<file path="config.mk">
export PLATFORM = ihp-sg13g2
export DESIGN_NAME = a429_tx
export DESIGN_NICKNAME = d
export VERILOG_FILES = /design/src/rtl/a429_pkg.sv /design/src/rtl/a429_baud.sv /design/src/rtl/a429_tx.sv
export SDC_FILE = /design/constraint.sdc
export NUM_CORES = 1
export LEC_CHECK = 0
export ABC_AREA = 0
export BUFFER_PORTS_ARGS = -buffer_cell sg13g2_buf_2
export CORE_MARGIN = 25
export CORE_UTILIZATION = 45
export DETAILED_ROUTE_END_ITERATION = 7
export PLACE_DENSITY = 0.73
export SYNTH_ARGS = -nofsm -noshare
export SYNTH_HDL_FRONTEND = slang
export SYNTH_SLANG_ARGS = --single-unit
</file>
<file path="constraint.sdc">
create_clock -name clk_i -period 4.5 [get_ports clk_i]
set_clock_uncertainty 0.15 [all_clocks]
set_input_delay 1.125 -clock clk_i [delete_from_list [all_inputs] [get_ports clk_i]]
set_output_delay 1.125 -clock clk_i [all_outputs]
set_load 0.02 [all_outputs]
</file>
<file path="src/rtl/a429_pkg.sv">
// Shared definitions for the ARINC 429 transmitter: state encoding,
// default timing parameters and the on-wire bit ordering helper.
package a429_pkg;

  typedef enum logic [1:0] {
    ST_IDLE = 2'd0,
    ST_DATA = 2'd1,
    ST_GAP  = 2'd2
  } a429_state_e;

  localparam int unsigned DIV_HI_DEF   = 250;   // 100 kbps at 50 MHz
  localparam int unsigned DIV_LO_DEF   = 2000;  // 12.5 kbps at 50 MHz
  localparam int unsigned GAP_BITS_DEF = 4;

  // Reorders a word so that bit i is the i-th bit on the wire: label bits
  // 7..0 first (MSB first), then 8..31, with optional odd parity in bit 31.
  function automatic logic [31:0] tx_order(input logic [31:0] word, input logic par_ena);
    logic [31:0] seq;
    for (int i = 0; i < 8; i++) seq[i] = word[7-i];
    seq[31:8] = word[31:8];
    if (par_ena) seq[31] = ~^word[30:0];
    return seq;
  endfunction

endpackage

</file>
<file path="src/rtl/a429_baud.sv">
// Half-bit tick generator: down-counter reloaded with div-1 on restart or
// on reaching zero, producing a single-cycle tick every div cycles.
module a429_baud (
  input  logic        clk_i,
  input  logic        rst_i,
  input  logic [15:0] div,
  input  logic        restart,
  output logic        tick
);

  logic [15:0] cnt_q;

  // NOTE: sequential state is always written with <= so every flop samples
  // the pre-edge values of its neighbours, independent of block ordering.
  always_ff @(posedge clk_i) begin
    if (rst_i)                         cnt_q <= '0;
    else if (restart || cnt_q == '0)   cnt_q <= div - 16'd1;
    else                               cnt_q <= cnt_q - 16'd1;
  end

  // Reloading at zero (never decrementing past it) avoids a wrap to 16'hFFFF.
  assign tick = (cnt_q == '0) && !restart;

endmodule

</file>
<file path="src/rtl/a429_tx.sv">
// ARINC 429 bipolar RZ word transmitter fed from a first-word-fall-through
// FIFO; sends 32-bit words with a minimum null gap between them.
module a429_tx
  import a429_pkg::*;
#(
  parameter int unsigned DIV_HI   = DIV_HI_DEF,
  parameter int unsigned DIV_LO   = DIV_LO_DEF,
  parameter int unsigned PAR_ENA  = 1,
  parameter int unsigned GAP_BITS = GAP_BITS_DEF
) (
  input  logic        clk_i,
  input  logic        rst_i,
  input  logic        tx_ena,
  input  logic        tx_hi_spd,
  input  logic [31:0] tf_do,
  input  logic        tf_et,
  output logic        tf_rd,
  output logic        tx_hi,
  output logic        tx_lo,
  output logic        tx_busy,
  output logic        tx_done
);

  localparam logic [15:0] DIV_HI_W = 16'(DIV_HI);
  localparam logic [15:0] DIV_LO_W = 16'(DIV_LO);
  localparam logic [5:0]  GAP_LAST = 6'(2 * GAP_BITS - 1);

  a429_state_e state_q, state_d;
  logic [31:0] shift_q;
  logic [5:0]  half_q;
  logic        spd_q;
  logic        hold_q;
  logic        tick;
  logic        pop;
  logic        last_data;
  logic        last_gap;
  logic [15:0] div_sel;

  // hold_q forces one IDLE cycle after every gap before the next pop.
  assign pop       = (state_q == ST_IDLE) && tx_ena && !tf_et && !hold_q && !rst_i;
  assign last_data = (state_q == ST_DATA) && tick && (half_q == 6'd63);
  assign last_gap  = (state_q == ST_GAP)  && tick && (half_q == GAP_LAST);
  assign div_sel   = ((state_q == ST_IDLE) ? tx_hi_spd : spd_q) ? DIV_HI_W : DIV_LO_W;

  a429_baud u_baud (
    .clk_i   (clk_i),
    .rst_i   (rst_i),
    .div     (div_sel),
    .restart (pop),
    .tick    (tick)
  );

  always_ff @(posedge clk_i) begin
    if (rst_i) state_q <= ST_IDLE;
    else       state_q <= state_d;
  end

  // NOTE: every always_comb output gets a default first so no path leaves it
  // unassigned, which would otherwise infer a latch.
  always_comb begin
    state_d = state_q;
    case (state_q)
      ST_IDLE: if (pop)       state_d = ST_DATA;
      ST_DATA: if (last_data) state_d = ST_GAP;
      ST_GAP:  if (last_gap)  state_d = ST_IDLE;
      default:                state_d = ST_IDLE;
    endcase
  end

  always_ff @(posedge clk_i) begin
    if (rst_i) begin
      shift_q <= '0;
      half_q  <= '0;
      spd_q   <= 1'b0;
      hold_q  <= 1'b0;
    end else begin
      hold_q <= last_gap;
      if (pop) begin
        shift_q <= tx_order(tf_do, PAR_ENA != 0);
        spd_q   <= tx_hi_spd;
        half_q  <= '0;
      end else if (state_q != ST_IDLE && tick) begin
        // 63 -> 0 wraps naturally, so the gap count starts from zero.
        half_q <= half_q + 6'd1;
        if (state_q == ST_DATA && half_q[0]) shift_q <= shift_q >> 1;
      end
    end
  end

  always_comb begin
    tf_rd   = pop;
    tx_busy = (state_q != ST_IDLE);
    tx_done = last_data;
    tx_hi   = (state_q == ST_DATA) && !half_q[0] &&  shift_q[0];
    tx_lo   = (state_q == ST_DATA) && !half_q[0] && !shift_q[0];
  end

endmodule
</file>
* Word-level counts from Yosys, hierarchy flattened
Cells that the tools add are included.
Storage, ports and cells: register bits 58, latch bits 0, bits in writable memories 0, ROM bits 0, bits of input ports 37, output and inout bits 5, logic and storage cells 56, memories kept 0
Cells by class: add/subtract/negate cells 3, multiply operators 0, div/mod/pow operators 0, $lt $le $gt $ge 0, eq/ne operators 7, shifts and indexed selects 0, multiplexer cells 10, bitwise operators 0, reductions and logical operators 30
Operator list (count):
- 32-bit two-way mux | 3
- 31-bit XNOR reduction | 1
- 16-bit logical NOT | 1
- 16-bit two-way mux | 1
- 16-bit by 1-bit subtractor with 16-bit output (second input constant) | 1
- 1-bit logical AND | 14
- 11-bit by 1-bit subtractor with 12-bit output (second input constant) | 1
- 11-bit two-way mux | 1
- 6-bit by 1-bit adder with 6-bit output (second input constant) | 1
- 6-bit by 3-bit == test with 1-bit output (second input constant) | 1
- 6-bit == test (second input constant) | 1
- 1-bit logical NOT | 6
- 2-bit two-way mux | 3
- 2-bit case mux with 3 select lines | 1
- 2-bit nonzero test | 3
- 2-bit inequality test (second input constant) | 2
- 3-bit AND reduction | 1
- 2-bit by 1-bit == test with 1-bit output (second input constant) | 1
- 2-bit == test (second input constant) | 1
- 2-bit logical NOT | 1
- 2-bit by 1-bit inequality test with 1-bit output (second input constant) | 1
- 2-bit AND reduction | 1
- 2-bit OR reduction | 1
- 1-bit logical OR | 1
- 1-bit two-way mux | 1

* Longest topological paths before layout
Gate-level depths: netlist of the first run.
depth after elaboration 11, gate-level depth with buffers 9, mapped depth without buffers 7

* Modules after synthesis
Synthesis of the first run repeated with hierarchy kept, for this count alone.
Second synthesis, totals: cell total of the unflattened synthesis 411, area total of the unflattened synthesis 7061.5 um2
By module, submodules not included:
- a429_tx | times used 1, cells each 268, area each 4866.2 um2, seq. area each 2057.5 um2
- a429_baud | times used 1, cells each 143, area each 2195.3 um2, seq. area each 783.8 um2

* Worst setup path before layout of the first run
No wires, ideal clock.
path kind input to output, start point input port tx_ena, end point output port tf_rd, arrival time 1870 ps, setup slack 1355 ps, stages 6, buffers on the path 2, cell sequence inv_1 or4_1 nand2b_1 buf_1 inv_1 buf_2
On the way: longest elaborated chain between the ends 4
RTL lines:
- from (decl) | RTL line a429_tx.sv:13 | input logic tx_ena,
- 1-bit logical AND (4 in a row) | RTL line a429_tx.sv:40 | assign pop = (state_q == ST_IDLE) && tx_ena && !tf_et && !hold_q && !rst_i;
- to (decl) | RTL line a429_tx.sv:17 | output logic tf_rd,
Every way passes these cells.

* Final worst setup path of the first run
Same ends and word-level chain as after synthesis.

==> results of run 1 <==
## power by group through the flow
| stage | combinational [uW] | clock, uW | sequential (uW) |
|---|---|---|---|
| floorplan | 183 | 0 | 813 |
| global placement | 217 | 0 | 817 |
| detailed placement | 222 | 0 | 820 |
| CTS | 224 | 430 | 813 |
| global route | 255 | 459 | 820 |
| finish | 223 | 421 | 814 |
## cells by family after synthesis
kind of cell | count (synthesis)
buffers and inverters | 27
AND/OR/NAND/NOR | 126
other | 1
flip-flops | 58
AO/OA/AOI/OAI | 82
multiplexers | 3
XOR/XNOR | 45
## Yosys cell counts (2+ instances only)
| master | n |
|---|---|
| sg13g2_inv_1 | 8 |
| sg13g2_nand2_2 | 2 |
| sg13g2_nand2b_1 | 3 |
| sg13g2_buf_8 | 9 |
| sg13g2_o21ai_1 | 35 |
| sg13g2_mux2_1 | 3 |
| sg13g2_nand2_1 | 37 |
| sg13g2_nor2b_1 | 35 |
| sg13g2_buf_1 | 8 |
| sg13g2_nand3_1 | 5 |
| sg13g2_a21o_1 | 3 |
| sg13g2_buf_2 | 2 |
| sg13g2_a21oi_1 | 44 |
| sg13g2_xor2_1 | 14 |
| sg13g2_xnor2_1 | 31 |
| sg13g2_dfrbpq_1 | 58 |
| sg13g2_nor3_1 | 16 |
| sg13g2_nand4_1 | 5 |
| sg13g2_nor2_1 | 12 |
| sg13g2_nor4_2 | 2 |
| sg13g2_nor2_2 | 3 |
## state kept, by name (all words and copies together), names as in the netlist
name	count
spd_q	1
half_q	6
shift_q	32
state_q	2
hold_q	1
u_baud.cnt_q	16
## layer usage
layer,global-route usage [%],vias to the layer above,part of all wire (%)
Metal1,-,1380,-
Metal5,0,-,0
Metal2,14.0,1000,56
Metal3,7.96,38,42
Metal4,0.0515,0,1.9
## cell type report
| class | instances | area, sq um | area share [%] |
|---|---|---|---|
| sequential | 58 | 2840 | 41.6 |
| multi-input combinational | 256 | 2580 | 37.7 |
| timing repair buffer | 63 | 530 | 7.75 |
| tie | 58 | 421 | 6.16 |
| clock buffer | 17 | 392 | 5.73 |
| inverter | 8 | 43.5 | 0.637 |
| clock inverter | 6 | 32.7 | 0.478 |
## through the flow
step	setup WS, ns	utilization (%)	power, uW	std cells	hold WS [ns]
after detailed placement	1.32	52.1	1040	443	0.126
after global placement	1.31	52.1	1030	443	0.106
final	1.34	55.5	1460	466	0.141
after global routing	1.25	55.5	1530	466	0.151
after CTS	1.31	55.5	1470	466	0.135
after floorplan	1.35	-	995	399	0.0969
## how the worst max path moves through the flow
stage                       from  endpoint  slack, ns  depth (start not counted)
after floorplan           tx_ena     tf_rd       1.35                          6
after global placement    tx_ena     tf_rd       1.31                          6
after detailed placement  tx_ena     tf_rd       1.32                          6
after CTS                 tx_ena     tf_rd       1.31                          6
after global routing      tx_ena     tf_rd       1.25                          6
final                     tx_ena     tf_rd       1.34                          6
## worst register-to-register path: stages (launching register included)
cell	delay, ns
sg13g2_dfrbpq_1	0.22
sg13g2_nor4_2	0.28
sg13g2_nand3_1	0.35
sg13g2_nor4_2	0.40
sg13g2_buf_1	0.22
sg13g2_buf_1	0.16
sg13g2_buf_1	0.17
sg13g2_nand2b_1	0.10
sg13g2_a21oi_1	0.06
sg13g2_a21o_1	0.11
==> reports/results.txt, run 1 <==
The run finished, with violations left. The checks that failed: max-fanout violations. Across the placement rows, the number of tap cells is 0.

Along the worst path, the maximum fanout reaches 8. Headroom to the max-slew limit came out at 84.9%. The floorplan has 29 rows. Data arrives at the worst endpoint at 1.89 ns. Xor/xnor share of the synthesized area: 11.3%. End of the worst hold path: state_q[0]. The logs give 4.01 mm for the Metal3 wire length and 0.372 uW for the leakage power of the design. In this run the post-CTS setup repair buffer count came out at 0. The wire-length estimate of the detail-placed layout is 7.49 mm. The placed instances occupy a cell area of 6410 sq um. The total Metal4 wirelength after detailed routing was 178 um; the switching share of power was 20.6%. For the worst-skew pair, the clock arrives at the later sink with an insertion delay of 0.33 ns. The average via count per standard cell is 5.19, and the largest net degree at the start of global routing is 17.

0 antenna diodes ended up in the layout. The mux cell area share after synthesis came out at 0.945%. The die covers 26600 sq um. The number of hold violations in the final report is 0. The power per unit of standard cell area is 213 nW/um^2. The slowest stage of the critical path is the sg13g2_nand2b_1 cell. The number of ports placed on the die boundary is 42.

TritonCTS built the clock tree. The starting DRC count in detailed routing is 124. For the worst setup path, the data required time is 3.22 ns. The root buffer cell chosen for the clock tree is sg13g2_buf_4. Traced cell by cell, the critical path runs through buf_2 -> inv_1 -> or4_1 -> nand2b_1 -> inv_1 -> buf_2. VDD sags by at most 2220 uV. Counting every instance in the synthesized netlist gives 342. Total length of routed wires: 9.53 mm. Net load switching power: 300 uW.

In this run the critical register-to-register path is captured at shift_q[20]. By area, the combinational part of the netlist is dominated by simple AND/OR/NAND/NOR gates. Complex-gate fraction of the synthesized area: 13.1%. The residual overflow from global routing is 0. The maximum count of clock buffers along a single path was 2; the average wire length per cell after detail routing was 20.4 um. The clock network burns 28.9% of the power.

The first detailed-routing pass ran for 4 iterations. The width of the die works out to 163 um. Of all cell types, the one taking the most synthesized area is sg13g2_dfrbpq_1. The clock drives 58 sinks. The count of nets left with antenna violations once routing finished came out at 0. The average cell area after synthesis was 16.8 sq um; the total negative setup slack was 0 ns.

The run gives 2.18 ns as the register-to-register setup slack. The start-to-end type of the worst setup path was primary input to primary output. The number of design rule violations left after detail routing is 0.

The tools report the achievable clock frequency as 316 MHz. The run gives 2547 as the number of global-route vias before repair. Setup repair after global routing left no endpoint under its margin. The detailed router put a total of 5.34 mm of wire on Metal2.

In this run the tool buffered the top-level ports with 40 buffer cells. For this run, the total global-route usage over all layers was measured as 5.33%. For this run, the leading register cell type out of synthesis is sg13g2_dfrbpq_1.

The tools report the max-slew violation total from the final report as 0. The layout-stage area growth over the synthesis result was 18.8%; the final period demand of the worst path was 3.16 ns. The share of Yosys cell area claimed by the top area cell type came out at 49.4%. The critical path launch point type was a primary input. The post-synthesis cell type count came out at 28. Registers are responsible for 55.8% of the overall power.

Clock-pin slew was measured on the worst setup and hold paths at 0.03 ns. At the end of the flow, the number of nets in the layout was 499. In the layout the commonest cells are sg13g2_dfrbpq_1, sg13g2_tiehi, sg13g2_a21oi_1, sg13g2_buf_2, sg13g2_nand2_1. The run gives 1 as the total of warnings raised by yosys. The sum of buffers and inverters on the critical path is 4, and the setup-violating endpoint count in the final report is 0. Post-route fraction of the period consumed by the critical path: 70.3%. After routing the design area is 6840 sq um. The internal power of the cells totals 1160 uW. The cell count of the worst hold path was 1. CTS built an H-tree with a depth of 4. In this run the cell area of the synthesized design comes to 5760 sq um. The floorplan step defined a core boundary enclosing 12300 sq um. The initial utilization of the core area, before any placement, comes to 46.8%. The total of max-cap violations came out at 0. The startpoint identified for the worst hold timing path is state_q[1]. The maximum single-stage delay on the critical path is 0.23 ns. The number of antenna violations at the first check in global routing was 0. The path class of the tightest hold or removal check is flip-flop to flip-flop. The logs give 2418 for the via count of the routed design and 697 for the filler cell count in the final layout.

Buffers inserted to repair hold after CTS numbered 0. Counting the buffers created by CTS gives 17. Sequential cells were found to cover 49.4% of the synthesized design area.

The run gives 1 as the max-fanout violation count. Grouping stages by cell kind, the critical path spends the most delay in simple AND/OR/NAND/NOR gates. The startpoint of the worst register-to-register path was u_baud.cnt_q[0]. The register bit total from synthesis is 58. By area the synthesized netlist is led by sg13g2_dfrbpq_1, sg13g2_xnor2_1, sg13g2_a21oi_1.

The share of total power dissipated in combinational logic is 15.3%. The number of gates resized after CTS is 0, and the slew at the pin with the worst max-slew slack is 0.380 ns. Type of destination of the critical path: a primary output. For the first-pass GRT wire length, the log shows 15.7 mm. In the final layout, the share of cells above drive strength 1 is 13.7%. The number of cells on the worst reg-to-reg path is 9.

The die is 163 um tall. The basic-gate share of the synthesized area counting and, or, nand and nor cells is 19.4%. For the last weighted congestion value of the routability-driven placer, the log shows 0.496.
Power figures use the tool's default switching activity.
==> run 2, diff against run 1 <==
clock period = 3.2 ns   (was 4.5 ns; I/O delays follow)
==> reports/results.txt, run 2 (synthesized netlist as in run 1, its figures left out) <==
The run finished, with violations left. The final reports fail on max-fanout violations. Start-to-end type of the worst setup path: flip-flop to primary output. The number of global-route vias before repair came out at 2567. The beginning of the worst hold path was state_q[1]. The highest net fanout along the worst path works out to 7.

The longest clock path from root to sink contains 2 buffers. STA puts the critical path data required time at 2.25 ns. Setup violations remaining at the end of the flow were counted as 0. The largest registers in the layout are shift_q: 32 flops, u_baud.cnt_q: 16 flops, half_q: 6 flops. The congestion estimate from routability-driven global placement came to 0.497. Setup repair after global routing left no endpoint under its margin. VDD sags by at most 6000 uV. The total length of routed wires was 9.43 mm. Startpoint of the worst setup timing path: u_baud.cnt_q[0].

The via count of the routed design came out at 2464. In this run the vertical extent of the chip is 163 um. The maximum single-stage delay on the critical path works out to 0.34 ns. The detail route stage leaves a number of antenna-violating nets equal to 0. Counting every sink on the clock net gives 58. Headroom to the max-slew limit came out at 85.4%.

The register with the most flip-flops in the layout has 32 of them. STA classifies the critical path endpoint as a primary output. The number of placement rows was 29. 0 antenna diodes ended up in the layout.

The area inside the core boundary was 12300 sq um. The critical path launch point type is a flip-flop. The clock latency of the later-clocked register in the worst-skew pair is 0.33 ns, and the starting DRC count in detailed routing is 102.

In the final layout, the share of cells above drive strength 1 is 13.7%. For the pin with the worst max-slew slack, the measured transition is 0.367 ns. Post-CTS timing repair inserted 0 buffers for setup. The clock buffer count from CTS is 17, and the achievable clock frequency is 370 MHz.

For this configuration, the core starts out at a cell density of 46.8%. The tool flagged a number of max-cap violations equal to 0. After global routing the overflow that remains totals 0.

Max-fanout violation count: 1. More flip-flops sit in one register than any other, and that register is shift_q. Global-route total usage across every layer: 5.17%. The layout-stage area growth over the synthesis result was 19.0%. The total negative setup slack was 0 ns; the total half-perimeter wirelength after legalization and detailed placement was 7.40 mm. The number of hold violations in the final report is 0. TritonCTS built the clock tree. The library cells used most frequently in the layout, excluding fill and tap cells, are sg13g2_dfrbpq_1, sg13g2_tiehi, sg13g2_a21oi_1, sg13g2_buf_2, sg13g2_nand2_1. CTS built an H-tree with a depth of 4. Entering global routing, the biggest net connects 17 pins.

The first global-routing pass estimated 15.4 mm of wire. In the final design database the tool counted 501 nets. Data arrives at the worst endpoint at 1.75 ns. The die is 163 um wide.

The floorplan step defined a die boundary enclosing 26600 sq um. The power per unit of standard cell area was 299 nW/um^2. The tree is rooted in a sg13g2_buf_4.

Clock-pin slew was measured on the worst setup and hold paths at 0.03 ns. Before antenna repair, the detailed router went through 4 iterations. The count of buffers inserted at the top-level ports works out to 40. For this run, design rule violations remaining after detail routing come to 0.

The signal on the critical path passes through nor4_2 -> nand3_1 -> nor2_2 -> and4_1 -> buf_2. The tapcell count came out at 0. The type of the most critical hold path was flip-flop to flip-flop.

The number of antenna violations at the first check in global routing is 0, and the post-route fraction of the period consumed by the critical path is 84.5%. Using the TritonRoute via totals, the vias-per-cell ratio works out to 5.26. The design draws 2050 uW.

Subtracting the final worst setup slack from the clock period gives 2.70 ns. The max-slew violation total from the final report was 0. The largest individual stage delay along the critical path comes from the cell sg13g2_nand3_1. The number of ports placed on the die boundary was 42; the number of buffers inserted by hold repair at cts was 0. Post-CTS repair changed the size of 0 cells. The startpoint of the worst register-to-register path was u_baud.cnt_q[0].

The average wire length per cell after detail routing was 20.2 um. The leakage power of the design is 0.373 uW.
==> run 2: cell types whose count changed in the layout (fill, tap and decap cells not counted) <==
cell / change
sg13g2_buf_1: +2
==> run 2: area by class of cell <==
type                       instances  area (sq um)
tie                               58           421
multi-input combinational        256          2580
timing repair buffer              65           544
fill                             696          5460
inverter                           8          43.5
sequential                        58          2840
clock buffer                      17           392
clock inverter                     6          32.7
==> run 2: per-layer routing <==
metal / up-vias / track usage [%] / wire, um
Metal1: 1393 / - / -
Metal2: 1034 / 13.7 / 5210
Metal3: 37 / 7.70 / 3940
Metal4: 0 / 0 / 278
Metal5: - / 0 / 0
==> run 2: final timing paths <==
check / end / slack, ns / depth (start not counted)
setup / recovery: tx_done / 0.50 / 5
hold / removal: state_q[0] / 0.12 / 1
setup reg to reg: shift_q[26] / 0.92 / 9
hold reg to reg: state_q[0] / 0.12 / 1
==> run 2: through the flow <==
| stage | setup WS (ns) | std cells | area, sq um | util, % | hold WS, ns |
|---|---|---|---|---|---|
| floorplan | 0.705 | 399 | 6170 | - | 0.0969 |
| global placement | 0.751 | 445 | 6430 | 52.2 | 0.106 |
| detailed placement | 0.745 | 445 | 6430 | 52.2 | 0.108 |
| CTS | 0.472 | 468 | 6850 | 55.6 | 0.120 |
| global route | 0.326 | 468 | 6850 | 55.6 | 0.138 |
| finish | 0.496 | 468 | 6850 | 55.6 | 0.120 |
==> run 2: worst max-delay path: cells and delay by family, from the launching register on <==
family	cells	cell delay, ns
DFF	1	0.22
and+or+nand+nor	4	1.09
buffers and inverters	1	0.12
==> run 2: report_power, final <==
part	total (uW)	internal, uW	switching, uW
registers	1140	1100	42.6
logic	314	146	169
clock network	591	381	209
total	2050	1630	421
==> run 3, diff against run 2 <==
clock period = 2.5 ns   (was 3.2 ns; I/O delays follow)
==> reports/results.txt, run 3 (synthesized netlist as in run 1, its figures left out) <==
For the worst-skew pair, the clock arrives at the later sink with an insertion delay of 0.33 ns. Setup slack closes at 0.271 ns. The global-route total usage across every layer was 5.27%. For the worst endpoint required time, the log shows 1.73 ns. The highest net fanout along the worst path was 5. The pre-antenna-repair detailed-routing pass consisted of 4 iterations.

After clock tree synthesis, the setup repair step added 0 buffers. Dividing the detail-routed wire length by the instance count gives 20.2 um. From synthesis to final layout, the design area changed by 20.3%. In this run the tightest slew margin relative to its limit is 82.6%. The tapcell count was 0. In the finished design, the share of the clock period the worst path needs comes to 89.2%. The total negative setup slack came out at 0 ns. The number of antenna violations at the first check in global routing is 0. The tools report the clock root buffer as sg13g2_buf_4. For the number of hold violations in the final report, the log shows 0. The tools report the total half-perimeter wirelength after legalization and detailed placement as 7.65 mm.

At the pin with the least slew margin, the transition time is 0.437 ns. The run gives 0 as the setup-violating endpoint count in the final report. The clock passes through at most 2 buffers.

Timing would allow up to 449 MHz. The number of gates resized after CTS is 0, and the layout net count is 506. Counting the fill cells in the layout gives 696. The via count of the routed design came out at 2447.

The logs give 1.45 ns for the arrival time at the worst endpoint and 15.5 mm for the first-pass GRT wire length. The final period demand of the worst path is 2.23 ns, and the clock transition time at the flip-flop clock pins of the worst setup and hold paths is 0.03 ns. The run gives 0 as the max-slew violation total from the final report. The run finished, with violations left. The type of destination of the critical path is a primary output. In the final layout, the registers with the most flip-flops are shift_q: 32 flops, u_baud.cnt_q: 16 flops, half_q: 6 flops. The run gives 17 as the clock buffer count from CTS.

Dividing total power by cell area gives a power density of 381 nW/um^2. The number of buffers inserted by hold repair at cts was 0; the number of global-route vias before repair was 2555. The register with the highest flop count was shift_q.

Row generation in the floorplan step produced 29 rows. The detail route stage leaves a number of antenna-violating nets equal to 0. The checks that failed: max-fanout violations. The count of buffers inserted at the top-level ports was 40. The total of max-cap violations is 0.

The floorplan step set the die height to 163 um. CTS saw 58 sinks. After floorplanning, the core was sized to cover 12300 sq um.

The min-delay analysis places its worst path in the category flip-flop to flip-flop. The width of the die is 163 um. The critical path launch point type is a flip-flop.

Setup repair after global routing left no endpoint under its margin. The residual overflow from global routing is 0. The tools report the leakage power of the design as 0.368 uW. During I/O placement, the number of pins put on the boundary was 42.

The first routing iteration left 93 violations. The floorplan step defined a die boundary enclosing 26600 sq um. The register with the most flip-flops in the layout has 32 of them.

The max-fanout violation count came out at 1. The H-tree was split into 4 levels. Entering global routing, the biggest net connects 17 pins.

The average via count per standard cell works out to 5.17. The repair_antennas step left the layout with diodes totalling 0. Cells with a size suffix above 1 make up 14.4% of the layout. The routed design has 9.56 mm of wire. By startpoint and endpoint, the worst setup path is classified as flip-flop to primary output.

The initial core utilization is 46.8%, and the number of design rule violations left after detail routing is 0. In the layout the commonest cells are sg13g2_dfrbpq_1, sg13g2_tiehi, sg13g2_a21oi_1, sg13g2_buf_2, sg13g2_nand2_1. The total power was 2640 uW. TritonCTS built the clock tree. The worst-case IR drop observed on VDD is 9130 uV. Once layout is complete, the utilization of the core stands at 56.2%. At the placement stage, the worst setup path has a slack of 0.459 ns.

The tools report the last weighted congestion value of the routability-driven placer as 0.492.
==> run 3: cell count changes in the layout (fill, tap and decap cells not counted) <==
cell | before | now
sg13g2_buf_1 | 25 | 26
sg13g2_buf_2 | 40 | 42
sg13g2_buf_8 | 16 | 18
==> run 3: where the power goes <==
part / total (uW) / switching [uW] / internal, uW
logic: 408 / 218 / 190
registers: 1470 / 56.0 / 1410
clock network: 764 / 275 / 489
==> run 3: final timing paths <==
kind	end	depth (start not counted)	slack (ns)	startpoint
setup reg to reg	shift_q[1]	7	0.55	u_baud.cnt_q[0]
hold / removal	state_q[0]	1	0.12	state_q[1]
hold reg to reg	state_q[0]	1	0.12	state_q[1]
setup / recovery	tx_done	5	0.27	u_baud.cnt_q[0]
==> run 3: critical path, stage by stage, from the launching register on <==
cell and delay, ns:
sg13g2_dfrbpq_1 0.22, sg13g2_nor4_2 0.26, sg13g2_nand3_1 0.25, sg13g2_nor2_2 0.11, sg13g2_and4_1 0.17, sg13g2_buf_2 0.11
==> run 3: metrics by stage <==
step,cells,hold slack [ns],cell area (sq um)
finish,473,0.117,6920
global route,473,0.133,6920
CTS,473,0.119,6920
detailed placement,450,0.111,6500
global placement,450,0.113,6500
floorplan,399,0.0969,6170
==> run 3: layer usage <==
layer / share of wire, % / wire length [um] / GRT usage (%)
Metal4: 1.5 / 144 / 0
Metal5: 0 / 0 / 0
Metal3: 40 / 3780 / 7.76
Metal2: 59 / 5630 / 14.1
==> run 3: final cells by class <==
cell class | count | area (sq um) | area share [%]
Inverter | 8 | 43.5 | 0.629
Clock inverter | 6 | 32.7 | 0.472
Multi-Input combinational cell | 256 | 2580 | 37.2
Clock buffer | 17 | 392 | 5.66
Timing Repair Buffer | 70 | 617 | 8.91
Tie cell | 58 | 421 | 6.08
Sequential cell | 58 | 2840 | 41.0
